==> src/rtl/matmul_sequencer.sv <==
// matmul_sequencer
// Time-multiplexes one 32-bit multiply-accumulate datapath over a full
// C = A x B product of two SIZE x SIZE matrices held in synchronous-read RAMs.
//
// Memory interface protocol (fixed latency, no back-pressure):
//   rd_en high in a cycle presents a_addr/b_addr to both operand RAMs; the
//   RAMs return a_data/b_data exactly one cycle later. There is no ready
//   signal, so the sequencer never stalls. c_wr_en high in a cycle means
//   c_addr/c_data form one complete result write to be captured on that
//   cycle's rising edge. start is a one-cycle request accepted only in IDLE;
//   done is a one-cycle completion pulse.
//
// Pipeline per issued operand pair:
//   cycle n   : ISSUE  - rd_en with addresses from the i/j/k loop counters
//   cycle n+1 : MAC    - operands arrive, accumulator updates (tag r_vld)
//   cycle n+2 : WRITE  - visible on c_* when the MAC was tagged last (k==SIZE-1)

module matmul_sequencer #(
    parameter int SIZE   = 4,
    parameter int ADDR_W = ((SIZE * SIZE) > 1) ? $clog2(SIZE * SIZE) : 1
) (
    input  logic              clk,
    input  logic              rst,
    input  logic              start,
    output logic              busy,
    output logic              done,
    output logic              rd_en,
    output logic [ADDR_W-1:0] a_addr,
    output logic [ADDR_W-1:0] b_addr,
    input  logic [31:0]       a_data,
    input  logic [31:0]       b_data,
    output logic              c_wr_en,
    output logic [ADDR_W-1:0] c_addr,
    output logic [31:0]       c_data,
    output logic [1:0]        o_dbg_state
);

    // Loop counter width; a 1x1 product still needs a 1-bit counter.
    localparam int CNT_W = (SIZE > 1) ? $clog2(SIZE) : 1;
    localparam logic [CNT_W-1:0] CNT_MAX = CNT_W'(SIZE - 1);

    typedef enum logic [1:0] {
        ST_IDLE  = 2'd0,
        ST_ISSUE = 2'd1,
        ST_DRAIN = 2'd2,
        ST_DONE  = 2'd3
    } state_t;

    // Flat row-major element address row*SIZE+col.
    function automatic logic [ADDR_W-1:0] flat_addr(
        input logic [CNT_W-1:0] row,
        input logic [CNT_W-1:0] col
    );
        logic [31:0] w_sum;
        w_sum = 32'(row) * 32'(SIZE) + 32'(col);
        return w_sum[ADDR_W-1:0];
    endfunction

    // ------------------------------------------------------------------
    // State and registers
    // ------------------------------------------------------------------
    state_t             r_state;
    state_t             w_state_nxt;
    logic               r_drain_cnt;

    logic [CNT_W-1:0]   r_i;
    logic [CNT_W-1:0]   r_j;
    logic [CNT_W-1:0]   r_k;
    logic [CNT_W-1:0]   w_i_nxt;
    logic [CNT_W-1:0]   w_j_nxt;
    logic [CNT_W-1:0]   w_k_nxt;
    logic               w_last_issue;

    logic [ADDR_W-1:0]  r_a_addr;
    logic [ADDR_W-1:0]  r_b_addr;

    // Tag travelling with each issued pair into the MAC cycle
    logic               r_vld;
    logic               r_first;
    logic               r_last;
    logic [ADDR_W-1:0]  r_tag_c_addr;

    logic [31:0]        r_acc;
    logic [31:0]        w_prod;
    logic [31:0]        w_acc_nxt;

    logic               r_c_wr_en;
    logic [ADDR_W-1:0]  r_c_addr;
    logic [31:0]        r_c_data;

    logic               w_busy;
    logic               w_done;
    logic               w_issue;
    logic               w_accept;

    // ------------------------------------------------------------------
    // Loop counter successors: k innermost, then j, then i; all wrap.
    // ------------------------------------------------------------------
    assign w_k_nxt = (r_k == CNT_MAX) ? '0 : r_k + 1'b1;
    assign w_j_nxt = (r_k == CNT_MAX) ? ((r_j == CNT_MAX) ? '0 : r_j + 1'b1) : r_j;
    assign w_i_nxt = ((r_k == CNT_MAX) && (r_j == CNT_MAX))
                     ? ((r_i == CNT_MAX) ? '0 : r_i + 1'b1) : r_i;

    assign w_last_issue = (r_i == CNT_MAX) && (r_j == CNT_MAX) && (r_k == CNT_MAX);

    assign w_accept = (r_state == ST_IDLE) && start;

    // ------------------------------------------------------------------
    // FSM
    // ------------------------------------------------------------------

    // State register
    always_ff @(posedge clk) begin
        if (rst) begin
            r_state <= ST_IDLE;
        end else begin
            r_state <= w_state_nxt;
        end
    end

    // Next-state and Moore outputs
    always_comb begin
        w_state_nxt = r_state;
        w_busy      = 1'b0;
        w_done      = 1'b0;
        w_issue     = 1'b0;
        case (r_state)
            ST_IDLE: begin
                if (start) begin
                    w_state_nxt = ST_ISSUE;
                end
            end
            ST_ISSUE: begin
                w_busy  = 1'b1;
                w_issue = 1'b1;
                if (w_last_issue) begin
                    w_state_nxt = ST_DRAIN;
                end
            end
            ST_DRAIN: begin
                w_busy = 1'b1;
                if (r_drain_cnt) begin
                    w_state_nxt = ST_DONE;
                end
            end
            ST_DONE: begin
                w_done      = 1'b1;
                w_state_nxt = ST_IDLE;
            end
            default: begin
                w_state_nxt = ST_IDLE;
            end
        endcase
    end

    // Two-cycle drain: lets the last MAC and its write leave the pipeline
    always_ff @(posedge clk) begin
        if (rst) begin
            r_drain_cnt <= 1'b0;
        end else begin
            r_drain_cnt <= (r_state == ST_DRAIN);
        end
    end

    // ------------------------------------------------------------------
    // Issue stage
    // ------------------------------------------------------------------

    // Loop counters advance once per issue and wrap to 0 after the last one
    always_ff @(posedge clk) begin
        if (rst) begin
            r_i <= '0;
            r_j <= '0;
            r_k <= '0;
        end else if (w_issue) begin
            r_i <= w_i_nxt;
            r_j <= w_j_nxt;
            r_k <= w_k_nxt;
        end
    end

    // Operand addresses track the counters during ISSUE and hold afterwards
    always_ff @(posedge clk) begin
        if (rst) begin
            r_a_addr <= '0;
            r_b_addr <= '0;
        end else if (w_accept) begin
            r_a_addr <= '0;
            r_b_addr <= '0;
        end else if (w_issue && !w_last_issue) begin
            r_a_addr <= flat_addr(w_i_nxt, w_k_nxt);
            r_b_addr <= flat_addr(w_k_nxt, w_j_nxt);
        end
    end

    // Tag each issue so the MAC knows when to clear and when to write
    always_ff @(posedge clk) begin
        if (rst) begin
            r_vld        <= 1'b0;
            r_first      <= 1'b0;
            r_last       <= 1'b0;
            r_tag_c_addr <= '0;
        end else begin
            r_vld <= w_issue;
            if (w_issue) begin
                r_first      <= (r_k == '0);
                r_last       <= (r_k == CNT_MAX);
                r_tag_c_addr <= flat_addr(r_i, r_j);
            end
        end
    end

    // ------------------------------------------------------------------
    // MAC and write stages
    // ------------------------------------------------------------------

    // Product truncated to 32 bits; sum wraps modulo 2^32
    assign w_prod    = a_data * b_data;
    assign w_acc_nxt = (r_first ? 32'd0 : r_acc) + w_prod;

    // Accumulator: restarts on the first term of every element
    always_ff @(posedge clk) begin
        if (rst) begin
            r_acc <= '0;
        end else if (r_vld) begin
            r_acc <= w_acc_nxt;
        end
    end

    // Result write: one-cycle strobe after the last term of an element
    always_ff @(posedge clk) begin
        if (rst) begin
            r_c_wr_en <= 1'b0;
            r_c_addr  <= '0;
            r_c_data  <= '0;
        end else begin
            r_c_wr_en <= r_vld && r_last;
            if (r_vld && r_last) begin
                r_c_addr <= r_tag_c_addr;
                r_c_data <= w_acc_nxt;
            end
        end
    end

    // ------------------------------------------------------------------
    // Outputs
    // ------------------------------------------------------------------
    assign busy        = w_busy;
    assign done        = w_done;
    assign rd_en       = w_issue;
    assign a_addr      = r_a_addr;
    assign b_addr      = r_b_addr;
    assign c_wr_en     = r_c_wr_en;
    assign c_addr      = r_c_addr;
    assign c_data      = r_c_data;
    assign o_dbg_state = r_state;

endmodule

==> config.mk <==
export PLATFORM = asap7
export DESIGN_NAME = matmul_sequencer
export DESIGN_NICKNAME = d
export VERILOG_FILES = /design/src/rtl/matmul_sequencer.sv
export SDC_FILE = /design/constraint.sdc
export NUM_CORES = 1
export LEC_CHECK = 0
export BUFFER_PORTS_ARGS = -buffer_cell BUFx2_ASAP7_75t_R
export CORE_MARGIN = 1.5
export CORE_UTILIZATION = 45
export CORNER = TC
export CTS_CLUSTER_DIAMETER = 8
export DETAILED_ROUTE_END_ITERATION = 12
export MAX_ROUTING_LAYER = M5
export PLACE_DENSITY = 0.75
export REMOVE_ABC_BUFFERS = 1
export SYNTH_ARGS = -nofsm -noshare
export SYNTH_HDL_FRONTEND = slang
export SYNTH_SLANG_ARGS = --single-unit
==> constraint.sdc <==
# times in ps, capacitances in fF
create_clock -name clk -period 1470 [get_ports clk]
set_clock_uncertainty 5 [all_clocks]
set_input_delay 147 -clock clk [delete_from_list [all_inputs] [get_ports clk]]
set_output_delay 147 -clock clk [all_outputs]
set_load 0.5 [all_outputs]
# ---- After elaboration in Yosys (flattened, before gate mapping)
# Cells that the tools add are included.
dict set report totals {
  regBits 93
  input_bits 67
  out_inout_bits 50
  elab_cells 57
}
dict set report classes {
  addsub 7
  mul 1
  eq_ne 9
  n_mux 13
  reduce_logical 12
}
# operator n
set op_table {}
lappend op_table {{$add 32x32->32} 1}
lappend op_table {{$mul 32x32->32} 1}
lappend op_table {{$mux 32} 1}
lappend op_table {{$mux 2} 8}
lappend op_table {{$add 4x2->4} 3}
lappend op_table {{$eq 2x2->1 const B} 5}
lappend op_table {{$pmux 2 s4} 1}
lappend op_table {{$add 2x1->2 const B} 3}
lappend op_table {{$logic_and 1x1->1} 6}
lappend op_table {{$ne 2x2->1 const B} 3}
lappend op_table {{$logic_not 2->1} 2}
lappend op_table {{$reduce_or 2->1} 2}
lappend op_table {{$mux 1} 3}
lappend op_table {{$reduce_and 3->1} 1}
lappend op_table {{$eq 2x1->1 const B} 1}
lappend op_table {{$logic_not 1->1} 1}

# ---- Longest topological paths before layout
dict set report depth {
  depth_word 5
  depth_mapped 33
  ltp_nobuf 28
}

# ---- Least setup slack after synthesis
# OpenSTA, ideal clock, no wires.
dict set report synth_timing {
  path_kind {input -> register}
  from {in a_data[1]}
  to {reg r_acc[30]}
  arrival_time_ps 1136.9
  required_ps 1458.2
  path_slack_ps 321.4
  stages 29
  n_path_buf 5
  cell_sequence {BUFx6f > BUFx2 > BUFx2 > BUFx2 > BUFx2 > AND2x2 > FAx1 > NOR2x1 > AND2x2 > FAx1 > INVx1 > FAx1 > INVx1 > FAx1 > FAx1 > INVx1 > FAx1 > INVx1 > MAJx2 > MAJx2 > OA21x2 > OA21x2 > OAI21x1 > AND5x1 > OA31x2 > AO221x1 > AND2x2 > XNOR2x2 > OA211x2}
}
dict set report synth_via {
  elab_chain_len 2
}
# item line_no
set synth_lines {}
lappend synth_lines {{from (decl)} 30} ;# input logic [31:0] a_data,
lappend synth_lines {{$mul 32x32->32} 218} ;# assign w_prod = a_data * b_data;
lappend synth_lines {{$add 32x32->32} 219} ;# assign w_acc_nxt = (r_first ? 32'd0 : r_acc) + w_prod;
lappend synth_lines {{to (signal assigned)} 226} ;# r_acc <= w_acc_nxt;
lappend synth_lines {{to (decl)} 83} ;# logic [31:0] r_acc;
# Every way passes these cells.
# A chain may end at the register's enable or synchronous reset.

# ---- Final worst setup path
dict set report layout_timing {
  from {in b_data[2]}
  to {reg r_acc[30]}
}
dict set report layout_via {
  elab_chain_len 2
}
# item line_no
set layout_lines {}
lappend layout_lines {{from (decl)} 31} ;# input logic [31:0] b_data,
lappend layout_lines {{$mul 32x32->32} 218}
lappend layout_lines {{$add 32x32->32} 219}
# Every way passes these cells.

==> impl_metrics.toml <==
[floorplan]
die_h_um = 28.4
die_w_um = 28.4
die_area_um2 = 806
start_util_pct = 45.5
fp-row-count = 93
core_um2 = 637
ios = 117

[sta]
setup_viol = 0
hold_viol = 0
relSlewSlack_pct = 23.4
setup_slack_ps = 270
grt_setup_unrepaired = "no"
slew_viol_final = 0
min_period_over_period_pct = 81.6
setup_tns_ps = 0
fmax_mhz = 833
min_period_ps = 1200
worstMarginPinSlew_ps = 245

[setup_path]
path_common_cell = "FAx1"
cpLargestDelayFamily = "adder cells"
cp.arrival_ps = 1242
rrSetupSlack_ps = 318
critPathBufInv = 4
required_ps = 1513
crit_path_start_kind = "input pin"
critical_path.max_fanout = 32
path_class = "in -> reg"
endpoint_kind = "register"
critPathMaxStageDelay_ps = 178
slowest_stage = "FAx1"

[logic_synthesis]
synthDistinctLibCells = 36
async_flop_share_pct = 0
syn_inst = 2691
synth-seq-cells = 91
synthFlopType = "DFFHQNx1"
seq_area_frac_synth_pct = 9.14
netlist_area_um2 = 290
ys_warn_count = 1
avgSynthCellArea_um2 = 0.108

[drt]
drt_iter0_drc = 466
first_pass_iters = 4
viasPerCell = 6.48
wire_per_inst_um = 2.02
drcViolationCount = 0
ant_nets = 0
wl_um = 5930
vias = 19000

[placed_design]
gp_congestion = 0.662
hpwl_um = 4900
portBuffers = 116
placed_cell_area_um2 = 296
dp_worst_setup_slack_ps = 218

[clock_tree]
ctsHoldBuffers = 0
clockBufferDepth = 2
cts_max_level = 3
postCtsSetupRepairBufs = 0
cts.repair.resized = 0
clock_sinks = 91
insertion_delay_ps = 57
cts_root_buffer = "BUFx8"
clk_pin_slew_worst_paths_ps = 19
cts_buffers = 9
cts_tree = "built"

[flow_run]
maxCapViolations = 0

[global_route]
grt_use_total_pct = 12.1
grt_max_degree = 79
grt_pass1_wl_um = 9670
overflow = 0
grt_pass1_vias = 18600

[cells_and_area]
antenna_cells = 0
layout_commonest_cell = "INVx1"
drive_gt1_share_pct = 40.2
final_cell_mix = "789 x INVx1, 569 x AND2x2, 430 x FAx1"
postLayoutCellArea_um2 = 299
synthToLayoutAreaGrowth_pct = 2.93
post-route-util_pct = 46.9
num-nets-final = 3190

[worst_hold_path]
hp-class = "reg -> reg"

[status]
status = "finished, final reports clean"
-- final timing paths --
kind,end,depth (start not counted),start
setup reg to reg,r_acc[30]$_SDFFE_PP0P_,27,r_first$_SDFFE_PP0P_
hold / removal,r_tag_c_addr[3]$_SDFFE_PP0P_,1,r_tag_c_addr[3]$_SDFFE_PP0P_
hold reg to reg,r_tag_c_addr[3]$_SDFFE_PP0P_,1,r_tag_c_addr[3]$_SDFFE_PP0P_
setup / recovery,r_acc[30]$_SDFFE_PP0P_,27,b_data[2]
-- cell type report --
class	instances	area [µm²]
fillers	3304	339
multi-input cells	1680	219
inverters	790	34.6
flip-flops and latches	91	26.6
repair buffers	121	8.89
well taps	233	6.79
clock buffers	11	1.85
clock inverters	4	0.612
-- flip-flops by register name, summed over array words and instances (netlist names) --
name	cells
r_first	1
o_dbg_state	2
c_addr	4
r_vld	1
r_i	2
r_tag_c_addr	4
r_k	2
c_data	32
a_addr	4
r_drain_cnt	1
r_last	1
r_j	2
c_wr_en	1
b_addr	2
r_acc	32
-- layer usage --
metal / up-vias / track usage [%] / wire length [µm]
M2: 11000 / 22.1 / 2040
M4: 131 / 1.48 / 699
M3: 1186 / 19.6 / 3010
M7: - / - / 0
M5: 0 / 1.88 / 188
M6: 0 / - / 0
M1: 6645 / - / -
-- cell usage after synthesis (all sizes together), types with 14 or more instances --
cell type  count  area, µm²
AND2         569       49.8
INV          790       34.6
NOR2          58       5.07
XOR2          75       12.0
OA211         64       7.46
DFFHQN        91       26.5
AND3          33       2.89
BUF          130       9.67
OR3           18       1.59
MAJ           30       3.94
FA           430       87.8
OA21          30       3.06
NAND2        120       10.5
OR2           23       2.01
OAI21         14       1.63
XNOR2        152       24.5
AO21          30       2.64
-- metrics by stage --
stage               cells  hold slack [ps]
global placement     2915             60.0
CTS                  2930             60.1
floorplan            2561             53.1
finish               2930             58.7
global route         2930             61.5
detailed placement   2915             59.2
-- cell families after synthesis --
logic type / synth area share (%)
buffers and inverters: 15.2
and+or+nand+nor: 25.2
adders and majority gates: 31.6
xor gates and xnor gates: 12.6
AOI/OAI and AO/OA: 6.24
DFF: 9.14
Power is not shown: default switching activity piles up to over one toggle a cycle in this logic, so the estimate is an artifact.
